<file path="config.mk">
export PLATFORM = ihp-sg13g2
export DESIGN_NAME = bubble_output_serializer
export DESIGN_NICKNAME = d
export VERILOG_FILES = /design/src/rtl/bubble_output_serializer_pkg.sv /design/src/rtl/bubble_fetch_latency_counter.sv /design/src/rtl/bubble_output_serializer.sv
export SDC_FILE = /design/constraint.sdc
export NUM_CORES = 1
export LEC_CHECK = 0
export BUFFER_PORTS_ARGS = -buffer_cell sg13g2_buf_2
export CORE_ASPECT_RATIO = 1.4
export CORE_MARGIN = 20
export CORE_UTILIZATION = 30
export DETAILED_ROUTE_END_ITERATION = 6
export SYNTH_ARGS = -nofsm -noshare
export SYNTH_HDL_FRONTEND = slang
export SYNTH_SLANG_ARGS = --single-unit
</file>
<file path="constraint.sdc">
create_clock -name MCLK -period 1.6 [get_ports MCLK]
set_clock_uncertainty 0.05 [all_clocks]
set_input_delay 0.24 -clock MCLK [delete_from_list [all_inputs] [get_ports MCLK]]
set_output_delay 0.24 -clock MCLK [all_outputs]
set_load 0.1 [all_outputs]
</file>
<file path="src/rtl/bubble_output_serializer_pkg.sv">
// rtl/bubble_output_serializer_pkg.sv - shared encodings and defaults for the bubble output serializer
package bubble_output_serializer_pkg;

  localparam int unsigned CYC_W = 13;
  localparam int unsigned LAT_W = 3;

  // Emulator access types presented by the timing generator
  typedef enum logic [2:0] {
    ACC_RST  = 3'b000,
    ACC_STBY = 3'b001,
    ACC_IDLE = 3'b100,
    ACC_BOOT = 3'b110,
    ACC_USER = 3'b111
  } acctype_e;

  // Fetch sequencing states
  typedef enum logic [1:0] {
    S_IDLE  = 2'd0,
    S_WAIT  = 2'd1,
    S_READY = 2'd2
  } fetch_state_e;

  localparam logic [CYC_W-1:0] INVALID_CYCLE_DEF = 13'd8191;
  localparam logic [CYC_W-1:0] BOOT_BASE_DEF     = 13'd0;
  localparam logic [CYC_W-1:0] PAGE_BASE_DEF     = 13'd4352;
  localparam logic [1:0]       DATA_TICK         = 2'b10;

endpackage

</file>
<file path="src/rtl/bubble_fetch_latency_counter.sv">
// rtl/bubble_fetch_latency_counter.sv - down-counter timing the buffer RAM read latency
module bubble_fetch_latency_counter #(
  parameter int unsigned W = 3
) (
  input  logic         clk_i,
  input  logic         rst_i,
  input  logic         load_i,
  input  logic [W-1:0] load_val_i,
  input  logic         count_i,
  output logic         done_o
);

  logic [W-1:0] count_q, count_d;

  // A reload always wins so a reissued fetch restarts the latency window
  always_comb begin
    count_d = count_q;
    if (load_i) begin
      count_d = load_val_i;
    end else if (count_i && (count_q != '0)) begin
      count_d = count_q - W'(1);
    end
  end

  // Count register with synchronous reset
  always_ff @(posedge clk_i) begin
    if (rst_i) begin
      count_q <= '0;
    end else begin
      count_q <= count_d;
    end
  end

  assign done_o = (count_q == '0);

endmodule

</file>
<file path="src/rtl/bubble_output_serializer.sv">
// rtl/bubble_output_serializer.sv - fetches one nibble per bubble output cycle and drives nDOUT in the data window
module bubble_output_serializer
  import bubble_output_serializer_pkg::*;
#(
  parameter int unsigned      RAM_LATENCY   = 2,
  parameter logic [CYC_W-1:0] BOOT_BASE     = BOOT_BASE_DEF,
  parameter logic [CYC_W-1:0] PAGE_BASE     = PAGE_BASE_DEF,
  parameter logic [CYC_W-1:0] INVALID_CYCLE = INVALID_CYCLE_DEF
) (
  input  logic             MCLK,
  input  logic             RESET,
  input  logic [2:0]       ACCTYPE,
  input  logic [CYC_W-1:0] BOUTCYCLENUM,
  input  logic [1:0]       BOUTTICKS,
  output logic             RD_EN,
  output logic [CYC_W-1:0] RD_ADDR,
  input  logic [3:0]       RD_DATA,
  output logic [3:0]       nDOUT,
  output logic             UNDERRUN,
  output logic             BUSY
);

  fetch_state_e     state_q, state_d;
  logic [CYC_W-1:0] last_cycle_q;
  logic             rd_en_q, rd_en_d;
  logic [CYC_W-1:0] rd_addr_q, rd_addr_d;
  logic             busy_q, busy_d;
  logic [3:0]       ndout_q, ndout_d;
  logic             underrun_q, underrun_d;
  logic [3:0]       staged_q, staged_d;
  logic             staged_valid_q, staged_valid_d;

  logic             active;
  logic             cycle_valid;
  logic             new_cycle;
  logic             window;
  logic             lat_done;
  logic [CYC_W-1:0] fetch_addr;

  // ACCTYPE[1] marks BOOT/USER; ACCTYPE[0] picks the user page region over the bootloader
  assign active      = ACCTYPE[1];
  assign cycle_valid = (BOUTCYCLENUM != INVALID_CYCLE);
  assign new_cycle   = active && cycle_valid && (BOUTCYCLENUM != last_cycle_q);
  assign window      = active && cycle_valid && (BOUTTICKS == DATA_TICK);
  assign fetch_addr  = (ACCTYPE[0] ? PAGE_BASE : BOOT_BASE) + BOUTCYCLENUM;

  bubble_fetch_latency_counter #(
    .W (LAT_W)
  ) u_lat (
    .clk_i      (MCLK),
    .rst_i      (RESET),
    .load_i     (new_cycle),
    .load_val_i (LAT_W'(RAM_LATENCY)),
    .count_i    (state_q == S_WAIT),
    .done_o     (lat_done)
  );

  // State register
  always_ff @(posedge MCLK) begin
    if (RESET) begin
      state_q <= S_IDLE;
    end else begin
      state_q <= state_d;
    end
  end

  // Next state: a new cycle number always (re)starts a fetch, leaving BOOT/USER abandons it
  always_comb begin
    state_d = state_q;
    if (!active) begin
      state_d = S_IDLE;
    end else begin
      case (state_q)
        S_IDLE:  if (new_cycle) state_d = S_WAIT;
        S_WAIT:  if (new_cycle) state_d = S_WAIT;
                 else if (lat_done) state_d = S_READY;
        S_READY: if (new_cycle) state_d = S_WAIT;
        default: state_d = S_IDLE;
      endcase
    end
  end

  // Outputs and datapath; a nibble staged for an older cycle number never reaches the window
  always_comb begin
    rd_en_d        = new_cycle;
    rd_addr_d      = new_cycle ? fetch_addr : rd_addr_q;
    busy_d         = (state_d == S_WAIT);
    staged_d       = staged_q;
    staged_valid_d = staged_valid_q;
    ndout_d        = 4'b1111;
    underrun_d     = underrun_q;
    if (!active || new_cycle) begin
      staged_valid_d = 1'b0;
    end else if ((state_q == S_WAIT) && lat_done) begin
      staged_d       = RD_DATA;
      staged_valid_d = 1'b1;
    end
    if (window) begin
      if (staged_valid_q && !new_cycle) begin
        ndout_d = ~staged_q;
      end else begin
        underrun_d = 1'b1;
      end
    end
  end

  // Registered outputs and staging; last_cycle follows the input every cycle
  always_ff @(posedge MCLK) begin
    if (RESET) begin
      last_cycle_q   <= INVALID_CYCLE;
      rd_en_q        <= 1'b0;
      rd_addr_q      <= '0;
      busy_q         <= 1'b0;
      ndout_q        <= 4'b1111;
      underrun_q     <= 1'b0;
      staged_q       <= 4'b0000;
      staged_valid_q <= 1'b0;
    end else begin
      last_cycle_q   <= BOUTCYCLENUM;
      rd_en_q        <= rd_en_d;
      rd_addr_q      <= rd_addr_d;
      busy_q         <= busy_d;
      ndout_q        <= ndout_d;
      underrun_q     <= underrun_d;
      staged_q       <= staged_d;
      staged_valid_q <= staged_valid_d;
    end
  end

  assign RD_EN    = rd_en_q;
  assign RD_ADDR  = rd_addr_q;
  assign BUSY     = busy_q;
  assign nDOUT    = ndout_q;
  assign UNDERRUN = underrun_q;

endmodule

</file>
<file path="ihp-sg13g2_excerpts/config.mk">
# From ihp-sg13g2/config.mk (excerpt)
# The design's config.mk overrides what is set with ?=.
export DONT_USE_CELLS += \
sg13g2_lgcp_1 \
sg13g2_sighold \
sg13g2_slgcp_1 \
sg13g2_dfrbp_2
export CORE_MARGIN ?= 17.5
export PLACE_DENSITY ?= 0.65
export MIN_ROUTING_LAYER    ?= Metal2
export MAX_ROUTING_LAYER    ?= Metal5
</file>
<file path="ihp-sg13g2_excerpts/tech.lef">
# From ihp-sg13g2/lef/sg13g2_tech.lef (excerpt)
LAYER Metal1
  TYPE ROUTING ;
  DIRECTION HORIZONTAL ;
  PITCH 0.42 ;
  WIDTH 0.16 ;
END Metal1
LAYER Metal2
  TYPE ROUTING ;
  DIRECTION VERTICAL ;
  PITCH 0.48 ;
  WIDTH 0.20 ;
END Metal2
LAYER Metal3
  TYPE ROUTING ;
  DIRECTION HORIZONTAL ;
  PITCH 0.42 ;
  WIDTH 0.20 ;
END Metal3
LAYER Metal4
  TYPE ROUTING ;
  DIRECTION VERTICAL ;
  PITCH 0.48 ;
  WIDTH 0.20 ;
END Metal4
LAYER Metal5
  TYPE ROUTING ;
  DIRECTION HORIZONTAL ;
  PITCH 0.42 ;
  WIDTH 0.20 ;
END Metal5
# From ihp-sg13g2/lef/sg13g2_stdcell.lef (excerpt)
SITE CoreSite
  CLASS CORE ;
  SIZE 0.48 BY 3.78 ;
END CoreSite
</file>
<file path="ihp-sg13g2_excerpts/setRC.tcl">
# From ihp-sg13g2/setRC.tcl (excerpt)
# Resistance in kohm and capacitance in pF, per um of wire. Final timing uses extracted values instead.
set_layer_rc -layer Metal2 -resistance 2.53519E-03 -capacitance 1.69121E-04
set_layer_rc -layer Metal3 -resistance 1.54329E-03 -capacitance 1.82832E-04
set_layer_rc -layer Metal4 -resistance 6.31424E-04 -capacitance 1.66454E-04
set_layer_rc -layer Metal5 -resistance 6.84051E-04 -capacitance 8.57431E-05
set_wire_rc -signal -resistance 2.07259E-03 -capacitance 1.73072E-04
set_wire_rc -clock -resistance 2.48603E-03 -capacitance 1.44812E-04
</file>
<file path="ihp-sg13g2_excerpts/cells.lib">
/* Parts of the Liberty data used for synthesis and timing (excerpt, values as in the source). It
   holds, for a selection of cell families, the type with the most total area after synthesis of run
   1. Some cells of the worst setup path after layout of run 1 are included. Some of that path's
   arcs have their delay table, in full. Where several tables fit an arc's edges, the slowest sets
   its delay; tables that set no delay on this path are left out. The other tables are samples, cut
   to their first index points. Everything else is left out. */
/* ihp-sg13g2/lib/sg13g2_stdcell_typ_1p20V_25C.lib */
library (sg13g2_stdcell_typ_1p20V_25C) {
  delay_model : table_lookup;
  capacitive_load_unit (1,pf);
  leakage_power_unit : "1pW";
  time_unit : "1ns";
  voltage_unit : "1V";
  input_threshold_pct_fall : 50;
  input_threshold_pct_rise : 50;
  nom_temperature : 25;
  nom_voltage : 1.2;
  output_threshold_pct_fall : 50;
  output_threshold_pct_rise : 50;
  slew_lower_threshold_pct_fall : 20;
  slew_lower_threshold_pct_rise : 20;
  slew_upper_threshold_pct_fall : 80;
  slew_upper_threshold_pct_rise : 80;
  operating_conditions (sg13g2_stdcell_typ_1p20V_25C) {
    process : 1;
    temperature : 25;
    voltage : 1.2;
  }
  power_lut_template (POWER_7x7ds1) {
    variable_1 : input_transition_time;
    variable_2 : total_output_net_capacitance;
  }
  lu_table_template (TIMING_DELAY_7x7ds1) {
    variable_1 : input_net_transition;
    variable_2 : total_output_net_capacitance;
  }
  power_lut_template (passive_POWER_7x1ds1) {
    variable_1 : input_transition_time;
  }
  cell (sg13g2_a21oi_1) {
    area : 9.072;
    cell_leakage_power : 114.477;
    pin (Y) {
      direction : "output";
      function : "!((A1*A2)+B1)";
    }
    pin (A1) {
      direction : "input";
      capacitance : 0.00301392;
      rise_capacitance : 0.00298592;
      fall_capacitance : 0.00304192;
    }
    pin (A2) {
      direction : "input";
      capacitance : 0.00304949;
      rise_capacitance : 0.00309582;
      fall_capacitance : 0.00300316;
    }
    pin (B1) {
      direction : "input";
      capacitance : 0.00287829;
      rise_capacitance : 0.0029488;
      fall_capacitance : 0.00280779;
    }
  }
  cell (sg13g2_buf_2) {
    area : 9.072;
    pin (X) {
      direction : "output";
      function : "A";
      timing () {
        related_pin : "A";
        timing_sense : positive_unate;
        timing_type : combinational;
        cell_fall (TIMING_DELAY_7x7ds1) {
          index_1 ("0.0186, 0.0966, 0.174, 0.3294, 0.6408, 1.263, 2.5074");
          index_2 ("0.001, 0.0468, 0.078, 0.1296, 0.216, 0.36, 0.6");
          values ( \
            "0.0610477, 0.122568, 0.157706, 0.215185, 0.311077, 0.470558, 0.736255", \
            "0.0973287, 0.160149, 0.195372, 0.252816, 0.348678, 0.508213, 0.773823", \
            "0.121182, 0.185907, 0.221283, 0.278717, 0.374545, 0.533945, 0.799671", \
            "0.154834, 0.224317, 0.259635, 0.317004, 0.4127, 0.572011, 0.837483", \
            "0.200369, 0.278554, 0.314848, 0.371552, 0.466412, 0.625818, 0.890958", \
            "0.25536, 0.348347, 0.386094, 0.442896, 0.537948, 0.696205, 0.961124", \
            "0.323575, 0.436744, 0.478766, 0.539276, 0.635419, 0.794093, 1.05872" \
          );
        }
      }
    }
    pin (A) {
      direction : "input";
      capacitance : 0.00261926;
      rise_capacitance : 0.002663;
      fall_capacitance : 0.00257552;
    }
  }
  cell (sg13g2_dfrbpq_1) {
    area : 48.9888;
    cell_leakage_power : 510.516;
    pin (Q) {
      direction : "output";
      function : "IQ";
    }
    pin (CLK) {
      direction : "input";
      capacitance : 0.00276968;
      rise_capacitance : 0.00296935;
      fall_capacitance : 0.00253673;
      internal_power () {
        rise_power (passive_POWER_7x1ds1) {
          index_1 ("0.0186, 0.0966, 0.174");
          values ( \
            "0.0110468, 0.0106605, 0.0106869" \
          );
        }
      }
    }
    pin (D) {
      direction : "input";
      capacitance : 0.00141962;
      rise_capacitance : 0.00140953;
      fall_capacitance : 0.00142972;
    }
    pin (RESET_B) {
      direction : "input";
      capacitance : 0.00508666;
      rise_capacitance : 0.00509659;
      fall_capacitance : 0.00507838;
    }
    ff (IQ,IQN) {
      clear : "RESET_B'";
      clocked_on : "CLK";
      next_state : "D";
    }
  }
  cell (sg13g2_mux2_1) {
    area : 18.144;
    cell_leakage_power : 246.339;
    pin (X) {
      direction : "output";
      function : "(!S*A0)+(S*A1)";
    }
    pin (A0) {
      direction : "input";
      capacitance : 0.00278055;
      rise_capacitance : 0.00282301;
      fall_capacitance : 0.00273808;
    }
    pin (A1) {
      direction : "input";
      capacitance : 0.00288461;
      rise_capacitance : 0.0029269;
      fall_capacitance : 0.00284232;
    }
    pin (S) {
      direction : "input";
      capacitance : 0.00505031;
      rise_capacitance : 0.00509659;
      fall_capacitance : 0.00500403;
    }
  }
  cell (sg13g2_nor4_1) {
    area : 10.8864;
    pin (Y) {
      direction : "output";
      function : "!(A+B+C+D)";
      timing () {
        related_pin : "B";
        timing_sense : negative_unate;
        timing_type : combinational;
        cell_rise (TIMING_DELAY_7x7ds1) {
          index_1 ("0.0186, 0.0966, 0.174, 0.3294, 0.6408, 1.263, 2.5074");
          index_2 ("0.001, 0.0234, 0.039, 0.0648, 0.108, 0.18, 0.3");
          values ( \
            "0.110973, 0.377816, 0.561058, 0.863887, 1.37066, 2.21586, 3.62286", \
            "0.136035, 0.404107, 0.587948, 0.891238, 1.39861, 2.24406, 3.65119", \
            "0.152795, 0.425111, 0.609337, 0.912966, 1.42021, 2.26533, 3.6744", \
            "0.176436, 0.465207, 0.650311, 0.954239, 1.46609, 2.30749, 3.71512", \
            "0.20601, 0.536736, 0.730395, 1.03846, 1.54689, 2.39279, 3.80151", \
            "0.242056, 0.649116, 0.865109, 1.19216, 1.71385, 2.56176, 3.97013", \
            "0.303205, 0.820733, 1.07775, 1.44935, 2.01475, 2.89457, 4.31428" \
          );
        }
      }
    }
    pin (A) {
      direction : "input";
      capacitance : 0.00298675;
      rise_capacitance : 0.0029524;
      fall_capacitance : 0.00302109;
    }
    pin (B) {
      direction : "input";
      capacitance : 0.003003;
      rise_capacitance : 0.00299387;
      fall_capacitance : 0.00301212;
    }
    pin (C) {
      direction : "input";
      capacitance : 0.00297233;
      rise_capacitance : 0.00298617;
      fall_capacitance : 0.00295848;
    }
    pin (D) {
      direction : "input";
      capacitance : 0.00283259;
      rise_capacitance : 0.00292446;
      fall_capacitance : 0.00274073;
    }
  }
  cell (sg13g2_or2_1) {
    area : 9.072;
    cell_leakage_power : 114.895;
    pin (X) {
      direction : "output";
      function : "(A+B)";
    }
    pin (A) {
      direction : "input";
      capacitance : 0.00246875;
      rise_capacitance : 0.0024593;
      fall_capacitance : 0.00247819;
    }
    pin (B) {
      direction : "input";
      capacitance : 0.00229712;
      rise_capacitance : 0.00234896;
      fall_capacitance : 0.00224527;
    }
  }
  cell (sg13g2_xor2_1) {
    area : 14.5152;
    cell_leakage_power : 184.817;
    pin (X) {
      direction : "output";
      function : "(A^B)";
      timing () {
        related_pin : "B";
        timing_sense : positive_unate;
        timing_type : combinational;
        when : "!A";
        cell_fall (TIMING_DELAY_7x7ds1) {
          index_1 ("0.0186, 0.0966, 0.174, 0.3294, 0.6408, 1.263, 2.5074");
          index_2 ("0.001, 0.0234, 0.039, 0.0648, 0.108, 0.18, 0.3");
          values ( \
            "0.0809645, 0.141876, 0.177067, 0.234528, 0.330408, 0.490294, 0.756544", \
            "0.112178, 0.174534, 0.210026, 0.267472, 0.363279, 0.522967, 0.78912", \
            "0.133433, 0.197358, 0.233275, 0.290774, 0.386687, 0.546587, 0.812502", \
            "0.163567, 0.230612, 0.266597, 0.324382, 0.420676, 0.5805, 0.846538", \
            "0.203263, 0.277128, 0.313833, 0.37142, 0.467291, 0.6271, 0.893498", \
            "0.253888, 0.337879, 0.376417, 0.43392, 0.530161, 0.689753, 0.955462", \
            "0.313236, 0.417072, 0.460775, 0.52154, 0.618794, 0.779204, 1.04564" \
          );
        }
      }
      internal_power () {
        related_pin : "B";
        rise_power (POWER_7x7ds1) {
          index_1 ("0.0186, 0.0966");
          index_2 ("0.001, 0.0234");
          values ( \
            "0.00742155, 0.00698425", \
            "0.00669373, 0.00663575" \
          );
        }
      }
    }
    pin (A) {
      direction : "input";
      capacitance : 0.00574527;
      rise_capacitance : 0.00581365;
      fall_capacitance : 0.00567688;
    }
    pin (B) {
      direction : "input";
      capacitance : 0.00513561;
      rise_capacitance : 0.00521677;
      fall_capacitance : 0.00505445;
    }
  }
}
</file>
Word level (Yosys, flattened, before mapping)
Index checks and enable logic that the tools add are counted.

storage, ports and cells
  register bits = 43
  bits of input ports = 24
  output and inout port bits = 20
  logic and storage cells = 50

cells by class
  $add $sub $neg = 2
  eq/ne operators = 6
  mux-type cells = 8
  bitwise gates (word level) = 4
  reductions and logical operators = 19

operators with widths
  kind                                                                   number
  13-bit adder                                                           1
  13-bit two-way mux                                                     1
  13-bit inequality test                                                 1
  13-bit inequality test, second input constant                          1
  2-bit two-way mux                                                      6
  1-bit logical AND                                                      6
  2-bit OR reduction                                                     3
  2-bit by 1-bit equality test with 1-bit output, second input constant  2
  2-bit equality test, second input constant                             2
  4-bit inverter                                                         1
  2-bit case mux with 2 select lines                                     1
  2-bit AND reduction                                                    2
  3-bit zero test                                                        1
  1-bit inverter                                                         3
  3-bit nonzero test                                                     1
  3-bit OR reduction                                                     1
  3-bit by 1-bit subtractor with 3-bit output, second input constant     1
  1-bit zero test                                                        2
  2-bit zero test                                                        1
  2-bit nonzero test                                                     1
  1-bit logical OR                                                       1

Longest topological paths before layout
Gate-level depths: netlist of run 1.

  depth after elaboration = 7
  depth in mapped cells = 7
  mapped depth without buffers = 5

Modules after synthesis
A second synthesis of run 1 with hierarchy kept.

unflattened totals
  cells, all modules = 195
  area total of the unflattened synthesis = 3641.5 um^2

modules (own cells, without submodules)
  module                        times used  cells each  area an instance (um^2)  seq. area each (um^2)
  bubble_output_serializer      1           176         3334.9                   1910.6
  bubble_fetch_latency_counter  1           19          306.6                    147.0

Worst setup path after synthesis of run 1
Ideal clock, no wire load.

  path kind = register -> register
  start point = register, netlist name BUSY
  end point = register staged_q[0]
  library setup time = 122 ps
  arrival time = 1180 ps
  data required time = 1428 ps
  setup slack = 248 ps
  cell stages (with the launch flop) = 5
  buffers on the path = 0
  clock period less this slack = 1352 ps
  cells stage by stage = dfrbpq_1 nor2b_1 nand3_1 a21oi_2 mux2_1

RTL lines
  what                  line                             text
  to (signal assigned)  bubble_output_serializer.sv:125  staged_q <= staged_d;
  to (decl)             bubble_output_serializer.sv:30   logic [3:0] staged_q, staged_d;

Worst setup path after layout of run 1
  start point = register last_cycle_q[10]
  end point = register staged_q[2]

between the ends
  cells in the longest elaborated chain, start to end = 5

ends and longest elaborated chain
  what                                  line                             text
  from (decl)                           bubble_output_serializer.sv:24   logic [CYC_W-1:0] last_cycle_q;
  from (signal assigned)                bubble_output_serializer.sv:110  last_cycle_q <= INVALID_CYCLE;
  from (signal assigned)                bubble_output_serializer.sv:119  last_cycle_q <= BOUTCYCLENUM;
  13-bit inequality test                bubble_output_serializer.sv:43   assign new_cycle = active && cycle_valid && (BOUTCYCLENUM != last_cycle_q);
  1-bit logical AND                     bubble_output_serializer.sv:43
  1-bit logical OR                      bubble_output_serializer.sv:92   if (!active || new_cycle) begin
  1-bit inverter (no source line)       --
  2-bit AND reduction (no source line)  --

No other way between the ends.
A chain may end at the register's enable or synchronous reset.

The excerpt's cells in the synthesized netlist of run 1
cells by type
  library cell      number  area of all instances (um^2)
  dfrbpq_1          42      2057.5
  xor2_1            16      232.2
  a21oi_1           16      145.2
  mux2_1            7       127.0
  or2_1             13      117.9
  nor4_1            4       43.5
  buf_2             1       9.1
  other types (19)  90      849.1
  total             189     3581.6

Cell delays on the worst setup path of the routed design of run 1
Loads are pin plus wire capacitance. Wire resistance can move a delay away from a plain table lookup.

launch
  path kind = register -> register
  launch clock arrival = 0.2338 ns

arcs
  library cell  arc     transitions  input wire delay (ns)  slew at the input (ns)  output load (pF)  arc delay (ns)  arrival at the output (ns)
  dfrbpq_1      CLK->Q  rise->fall   0.0000                 0.0452                  0.0076            0.1832          0.4170
  xor2_1        B->X    fall->fall   0.0001                 0.0323                  0.0044            0.0956          0.5127
  nor4_1        B->Y    fall->rise   0.0000                 0.0489                  0.0119            0.2510          0.7637
  nand4_1       D->Y    rise->fall   0.0002                 0.2498                  0.0091            0.2092          0.9730
  buf_2         A->X    fall->fall   0.0001                 0.1425                  0.0331            0.1561          1.1292
  a21oi_2       A2->Y   fall->rise   0.0004                 0.0651                  0.0278            0.1479          1.2775
  mux2_1        S->X    rise->fall   0.0005                 0.1432                  0.0035            0.1922          1.4702

at the end point
  arrival time = 1.4702 ns
  data required time = 1.6690 ns
  setup slack = 0.1988 ns

==> results of run 1 <==
[power by group]
group	switching [mW]	internal, mW
Combinational	0.166	0.0754
Sequential	0.0134	1.43
Clock	0.245	0.218
[per-layer routing]
layer   track usage (%)  vias to the layer above  share of wire, %
Metal1                -                      846                 -
Metal4                0                        0               1.2
Metal3             6.01                       17                39
Metal5                0                        -                 0
Metal2             12.6                      644                59
[final timing paths]
path | depth (start not counted) | slack [ps] | startpoint | to
setup / recovery | 6 | 200 | last_cycle_q[10] | staged_q[2]
hold / removal | 2 | 160 | BOUTCYCLENUM[1] | last_cycle_q[1]
setup reg to reg | 6 | 200 | last_cycle_q[10] | staged_q[2]
hold reg to reg | 1 | 210 | staged_q[2] | nDOUT[2]
[cell families after synthesis]
| family | Yosys count | share of synthesized area [%] |
|---|---|---|
| DFF | 42 | 57.4 |
| buffers and inverters | 14 | 3.29 |
| xor gates and xnor gates | 18 | 7.29 |
| and+or+nand+nor | 77 | 20.3 |
| AOI/OAI and AO/OA | 30 | 7.90 |
| muxes | 7 | 3.55 |
| other | 1 | 0.203 |
[area by class of cell]
| cell class | instances | area, µm² | area share, % |
|---|---|---|---|
| Timing Repair Buffer | 58 | 506 | 11.4 |
| Multi-Input combinational cell | 132 | 1400 | 31.4 |
| Clock inverter | 6 | 32.7 | 0.733 |
| Sequential cell | 42 | 2060 | 46.2 |
| Inverter | 4 | 21.8 | 0.489 |
| Tie cell | 42 | 305 | 6.85 |
| Clock buffer | 9 | 131 | 2.93 |
[worst register-to-register path, stage by stage, from the launching register on]
cell and delay, ps:
dfrbpq_1 180, xor2_1 100, nor4_1 250, nand4_1 210, buf_2 160, a21oi_2 150
mux2_1 190
[flip-flops by register name, indices dropped and copies added, names as in the netlist]
signal and count:
UNDERRUN 1, staged_valid_q 1, RD_EN 1, RD_ADDR 13, BUSY 1, staged_q 4
state_q 1, nDOUT 4, last_cycle_q 13, u_lat.count_q 3
[placed cells by master (no fill, tap or decap)]
master / count
xor2_1: 16
or2_1: 13
mux2_1: 7
a21oi_2: 1
nand2b_1: 3
nor4_1: 4
nand3_1: 11
nor4_2: 2
nor3_1: 12
buf_4: 10
nand3b_1: 1
buf_2: 43
nor2b_1: 12
xnor2_1: 2
a21oi_1: 16
inv_1: 10
dfrbpq_1: 42
tiehi: 42
nand2_1: 7
or3_1: 1
and4_1: 1
a221oi_1: 1
buf_1: 14
nand4_1: 4
nor2_1: 6
o21ai_1: 12
[metrics by stage]
stage | hold WS [ps] | instance area (µm²) | util, % | worst slack, ps
after floorplan | 186 | 3880 | - | 248
after global placement | 195 | 4290 | 37.3 | 70.0
after detailed placement | 201 | 4290 | 37.3 | 23.6
after CTS | 152 | 4450 | 38.7 | 177
after global routing | 147 | 4450 | 38.7 | 71.0
final | 163 | 4450 | 38.7 | 199
==> out/qor.yml, run 1 <==
die:
  ioPinCount: 44
  start_util_pct: 31.2
  die_x_um: 132
  die_y_um: 169
  nWellTaps: 0
  coreArea_um2: 11500
  row_count: 33
  die-area_um2: 22400
logic_synthesis:
  synthTopCellsByCount: "dfrbpq_1 (42), a21oi_1 (16), xor2_1 (16)"
  yosys_most_used_dff: "dfrbpq_1"
  synth.area.top_cells: "dfrbpq_1 (57%), xor2_1 (6.5%), a21oi_1 (4.1%)"
  synth.largest_area_cell: "dfrbpq_1"
  yosys_warnings: 1
  synth_cell_types: 26
  synth.cell_area_um2: 3580
  synth-seq-area-share_pct: 57.4
  ys_ff_latch: 42
  avgSynthCellArea_um2: 19.0
  synth_top_area_share_pct: 57.4
  syn-instance-count: 189
  synth.most_common_cell: "dfrbpq_1"
pwr:
  p_per_area_nw_per_um2: 482
  power_leakage_nw: 451
  vdd_drop_max_mv: 2.78
  fin_total_pwr_mw: 2.14
placement:
  placed_cells: 278
  dp_hpwl_um: 5370
  port_buffers: 42
  gp_congestion: 0.521
critical_path:
  cp_cell_sequence: "xor2_1, nor4_1, nand4_1, buf_2, a21oi_2, mux2_1"
  path_buf_inv: 1
  path_class: "register to register"
  crit_path_end_kind: "register"
  cp_data_required_time_ps: 1670
  cpLargestDelayFamily: "simple AND/OR/NAND/NOR gates"
  worstPathArrival_ps: 1470
  slowest_delay_ps: 250
  critPathMaxFanout: 7
  cp_slowest_cell: "nor4_1"
  cp-start-kind: "register"
cells_and_area:
  num-fill-cells: 761
  drive_gt1_share_pct: 19.1
  diodes: 0
  syn_to_final_growth_pct: 24.3
  fin_nets: 313
  instances_no_fill: 293
run_status:
  status: "finished, final reports clean"
sta:
  finalCritPeriodShare_pct: 87.6
  rsz0062_at_grt: "false"
  drv_fanout: 0
  min_period_ps: 1400
  slew_headroom_pct: 90.0
  final_max_slew_viol_count: 0
  tightest_slew_ps: 250
  setup_violations: 0
  final_hold_viol_count: 0
  fin_setup_tns_ps: 0
  fmax_mhz: 714
min_path:
  hp-class: "input pin to register"
clock_tree:
  root_buffer: "buf_4"
  clkLatencyLatePin_ps: 230
  ctsResizeCount: 0
  clock-sinks: 42
  htreeDepth: 3
  cts_tree: "built"
  postCtsHoldBufs: 0
  numCtsBuffers: 9
  post_cts.repair.setup_buffers: 0
  clk_pin_slew_worst_paths_ps: 50
  clock_path_buffers: 2
global_routing:
  grt_use_total_pct: 4.44
  grt_first_pass_wirelength_um: 10500
  antenna_found_initial: 0
  grt_pass1_vias: 1636
  grt_max_degree: 9
  grt-ovfl-total: 0
detailed_routing:
  wl_per_cell_um: 23.1
  routed_wl_um: 6760
  ant_nets: 0
  via_per_inst: 5.14
  remaining_drc_errors: 0
  metal4_length_um: 80
  vias: 1507
  wl_metal3_um: 2670
  wl_metal2_um: 4010
  drt_iter0_drc: 101
  drtPass1Iterations: 4
run:
  max_cap_violations: 0
Note: power is estimated with default switching activity, not from simulation.
==> run 2, diff against run 1 <==
Settings changed: SYNTH_HIERARCHICAL from default to 1.
==> run 2 against run 1 <==
Net effect:
- hold slack improved by 9.6 ps
- die area rose by 1.2%
- register-to-register slack improved by 40 ps
- clock power fell by 1%
- critical endpoint is now staged_q[0]
- largest cell class unchanged
==> out/qor.yml, run 2 <==
sta:
  tightest_slew_ps: 305
  final_hold_viol_count: 0
  fin_setup_tns_ps: 0
  setup_violations: 0
  finalCritPeriodShare_pct: 85.1
  min_period_ps: 1360
  drv_fanout: 0
  rsz0062_at_grt: "false"
  slew_headroom_pct: 87.8
  final_max_slew_viol_count: 0
  finalWorstSetupSlack_ps: 239
  fmax_mhz: 735
clock_tree:
  htreeDepth: 3
  post_cts.repair.setup_buffers: 0
  clkLatencyLatePin_ps: 230
  numCtsBuffers: 9
  root_buffer: "buf_4"
  clk_pin_slew_worst_paths_ps: 40
  ctsResizeCount: 0
  clock_path_buffers: 2
  clock-sinks: 42
  postCtsHoldBufs: 0
  cts_tree: "built"
min_path:
  hp-class: "input pin to register"
  min_to: "last_cycle_q[5]"
  holdCritStartpoint: "BOUTCYCLENUM[5]"
  hold_path_depth: 2
placement:
  dp_hpwl_um: 5270
  place_ws_ps: 117
  port_buffers: 42
  gp_congestion: 0.519
detailed_routing:
  wl_metal3_um: 2660
  wl_per_cell_um: 22.1
  routed_wl_um: 6610
  drt_iter0_drc: 109
  via_per_inst: 4.99
  top_layer: "Metal4"
  vias: 1492
  remaining_drc_errors: 0
  drtPass1Iterations: 4
  ant_nets: 0
  wl_metal2_um: 3900
  metal4_length_um: 50
pwr:
  p_per_area_nw_per_um2: 474
  power_leakage_nw: 453
  vdd_drop_max_mv: 3.69
run_status:
  status: "finished, final reports clean"
logic_synthesis:
  synth_top_area_share_pct: 56.5
  yosys_most_used_dff: "dfrbpq_1"
  synth.largest_area_cell: "dfrbpq_1"
  avgSynthCellArea_um2: 18.7
  syn-instance-count: 195
  synthTopCellsByCount: "dfrbpq_1 (42), xor2_1 (16), a21oi_1 (15)"
  synth.cell_area_um2: 3640
  synth_cell_types: 32
  ys_ff_latch: 42
  synth-seq-area-share_pct: 56.5
  yosys_warnings: 4
  synth.area.top_cells: "dfrbpq_1 (57%), xor2_1 (6.4%), a21oi_1 (3.7%)"
  synth.most_common_cell: "dfrbpq_1"
critical_path:
  cp_data_required_time_ps: 1660
  crit_path_end_kind: "register"
  cp-start-kind: "register"
  rr_endpoint: "staged_q[0]"
  worstPathArrival_ps: 1420
  path_class: "register to register"
  r2r_start: "BUSY"
  r2r_setup_slack_ps: 240
  critPathMaxFanout: 5
  slowest_delay_ps: 290
  cp_slowest_cell: "o21ai_1"
  ff2ff_path_depth: 5
  cp_cell_sequence: "nor2b_1, and2_1, nand4_1, o21ai_1, mux2_1"
die:
  die_y_um: 170
  die-area_um2: 22700
  die_x_um: 133
  start_util_pct: 31.5
  coreArea_um2: 11600
  ioPinCount: 44
  row_count: 33
  nWellTaps: 0
global_routing:
  grt_max_degree: 9
  grt_first_pass_wirelength_um: 10400
  grt_pass1_vias: 1601
  grt_use_total_pct: 4.30
  antenna_found_initial: 0
  grt-ovfl-total: 0
cells_and_area:
  fin_nets: 319
  mostFrequentLayoutCells: "tiehi (43), buf_2 (43), dfrbpq_1 (42)"
  drive_gt1_share_pct: 20.7
  syn_to_final_growth_pct: 24.2
  diodes: 0
run:
  max_cap_violations: 0
==> run 2: stage by stage <==
stage          utilization [%]  area, µm²  hold WS, ps  instances  power [mW]
6_report                  39.1       4520          173        299        2.14
2_1_floorplan                -       3950          186        237        1.63
5_1_grt                   39.1       4520          150        299        2.23
3_5_place_dp              37.7       4360          196        284        1.70
3_3_place_gp              37.7       4360          196        284        1.70
4_1_cts                   39.1       4520          161        299        2.17
==> run 2: worst max path at each step <==
| stage | start | endpoint | slack (ps) | depth (start not counted) |
|---|---|---|---|---|
| global route | BUSY | staged_q[0] | 130 | 5 |
| floorplan | BUSY | staged_q[0] | 50 | 5 |
| detailed placement | BOUTCYCLENUM[10] | staged_q[2] | 120 | 6 |
| finish | BUSY | staged_q[0] | 240 | 5 |
| CTS | BUSY | staged_q[0] | 210 | 5 |
| global placement | BOUTCYCLENUM[9] | staged_q[2] | 110 | 6 |
==> run 2: cells by family (layout without fill, tap and decap cells) <==
| family | after synthesis | in the layout | share of synthesized area, % |
|---|---|---|---|
| simple gates | 80 | 80 | 21.6 |
| flops | 42 | 42 | 56.5 |
| compound gates | 30 | 30 | 7.92 |
| xor+xnor | 18 | 18 | 7.17 |
| buf+inv | 16 | 78 | 3.19 |
| mux | 6 | 6 | 2.99 |
| other cells | 3 | 45 | 0.598 |
==> run 2: area by class of cell <==
class | count | area (µm²)
fill | 754 | 7030
inverter | 8 | 45.4
clock buffer | 9 | 131
timing repair buffer | 55 | 484
tie | 45 | 327
sequential | 42 | 2060
multi-input combinational | 134 | 1450
clock inverter | 6 | 32.7
==> run 2: critical path, delay by kind of cell, from the launching register on <==
family,cells,cell delay [ps]
DFF,1,220
AOI/OAI and AO/OA,1,290
muxes,1,220
and+or+nand+nor,3,460
==> run 2: report_power, final <==
part           switching (mW)  internal [mW]  total (mW)
clock network           0.241          0.218       0.459
logic                   0.169         0.0760       0.245
registers              0.0137           1.43        1.44
==> run 2: per-layer routing <==
metal   track usage (%)  vias up
Metal1                -      855
Metal2             11.5      626
Metal3             6.35       11
Metal4                0        0
Metal5                0        -
==> run 3, diff against run 2 <==
==> constraint.sdc (replaced) <==
create_clock -name MCLK -period 1.6 [get_ports MCLK]
set_clock_uncertainty 0.05 [all_clocks]
set_input_delay 0.32 -clock MCLK [delete_from_list [all_inputs] [get_ports MCLK]]
set_output_delay 0.32 -clock MCLK [all_outputs]
set_load 0.1 [all_outputs]
==> run 3 against run 2 <==
Net effect:
- total power is essentially flat
- sequential share of layout area shrank 0.33 points
- final cell count grew 0.67%
- combinational power is essentially flat
- largest cell class unchanged
==> out/qor.yml, run 3 (synthesized netlist as in run 2, its figures left out) <==
run_status:
  status: "finished, final reports clean"
placement:
  place_ws_ps: 26.6
  port_buffers: 42
  dp_hpwl_um: 5320
  gp_congestion: 0.518
clock_tree:
  htreeDepth: 3
  postCtsHoldBufs: 0
  post_cts.repair.setup_buffers: 0
  root_buffer: "buf_4"
  clock_path_buffers: 2
  clock-sinks: 42
  clk_pin_slew_worst_paths_ps: 40
  ctsResizeCount: 0
  cts_tree: "built"
  clkLatencyLatePin_ps: 220
  numCtsBuffers: 9
detailed_routing:
  ant_nets: 0
  routed_wl_um: 6680
  remaining_drc_errors: 0
  via_per_inst: 4.93
  vias: 1484
  drtPass1Iterations: 4
  drt_iter0_drc: 52
  wl_per_cell_um: 22.2
sta:
  drv_fanout: 0
  tightest_slew_ps: 310
  final_hold_viol_count: 0
  finalWorstSetupSlack_ps: 224
  fin_setup_tns_ps: 0
  final_max_slew_viol_count: 0
  setup_violations: 0
  rsz0062_at_grt: "false"
  slew_headroom_pct: 87.6
  finalCritPeriodShare_pct: 86.0
  min_period_ps: 1380
  fmax_mhz: 727
min_path:
  holdCritStartpoint: "staged_q[3]"
  min_to: "nDOUT[3]"
  hp-class: "register to register"
  hold_path_depth: 1
cells_and_area:
  diodes: 0
  layout_commonest_cell: "buf_2"
  mostFrequentLayoutCells: "buf_2 (44), tiehi (43), dfrbpq_1 (42)"
  syn_to_final_growth_pct: 25.1
  fin_nets: 321
  drive_gt1_share_pct: 21.3
  num-fill-cells: 763
pwr:
  power_leakage_nw: 450
  vdd_drop_max_mv: 2.43
  p_per_area_nw_per_um2: 470
global_routing:
  grt_pass1_vias: 1583
  antenna_found_initial: 0
  grt_first_pass_wirelength_um: 10300
  grt_use_total_pct: 4.25
  grt_max_degree: 9
  grt-ovfl-total: 0
die:
  coreArea_um2: 11600
  die_y_um: 170
  die_x_um: 133
  nWellTaps: 0
  start_util_pct: 31.5
  die-area_um2: 22700
  row_count: 33
  ioPinCount: 44
critical_path:
  worstPathArrival_ps: 1440
  cp_cell_sequence: "nor2b_1, and2_1, nand4_1, o21ai_1, mux2_1"
  critPathMaxFanout: 5
  path_class: "register to register"
  crit_path_end_kind: "register"
  r2r_setup_slack_ps: 220
  r2r_start: "BUSY"
  cp_slowest_cell: "o21ai_1"
  ff2ff_path_depth: 5
  cp-start-kind: "register"
  cp_data_required_time_ps: 1660
  rr_endpoint: "staged_q[1]"
  slowest_delay_ps: 290
run:
  max_cap_violations: 0
[run 3: changes by cell type in the layout (fill, tap and decap cells not counted)]
cell,previous run,this run
buf_8,0,1
buf_2,43,44
[run 3: cell type report]
cell class	instances	area (µm²)	area share [%]
tie cells	45	327	7.17
clock buffers	9	131	2.87
multi-input cells	134	1450	31.7
repair buffers	57	517	11.4
flip-flops and latches	42	2060	45.2
inverters	8	45.4	0.996
clock inverters	6	32.7	0.717
[run 3: where the power goes]
| part | switching, mW | internal, mW |
|---|---|---|
| Combinational | 0.169 | 0.0787 |
| Sequential | 0.0138 | 1.43 |
| Clock | 0.237 | 0.218 |
[run 3: how the worst max path moves through the flow]
| stage | from | end | slack (ps) | cells after the start |
|---|---|---|---|---|
| floorplan | BUSY | staged_q[0] | 50 | 5 |
| global placement | BOUTCYCLENUM[10] | staged_q[2] | 40 | 6 |
| detailed placement | BOUTCYCLENUM[10] | staged_q[2] | 30 | 6 |
| CTS | BUSY | staged_q[1] | 200 | 5 |
| global route | BUSY | staged_q[1] | 110 | 5 |
| finish | BUSY | staged_q[1] | 220 | 5 |
[run 3: stage by stage]
stage	hold slack, ps	power, mW	area, µm²	instances	utilization [%]
final	210	2.14	4560	301	39.4
after CTS	211	2.17	4560	301	39.4
after floorplan	186	1.63	3950	237	-
after global placement	197	1.70	4390	286	38.0
after detailed placement	197	1.71	4390	286	38.0
after global routing	221	2.22	4560	301	39.4
[run 3: routing by layer]
metal | global-route usage, % | vias up | wire length [µm] | part of all wire [%]
Metal1 | - | 863 | - | -
Metal2 | 11.5 | 617 | 3960 | 59
Metal3 | 6.18 | 4 | 2690 | 40
Metal4 | 0 | 0 | 35 | 0.52
Metal5 | 0 | - | 0 | 0
[run 3: worst max-delay path: cells and delay by family, from the launching register on]
family / cells / cell delay [ps]
multiplexers: 1 / 230
AO/OA/AOI/OAI: 1 / 290
flip-flops: 1 / 220
AND/OR/NAND/NOR: 3 / 470
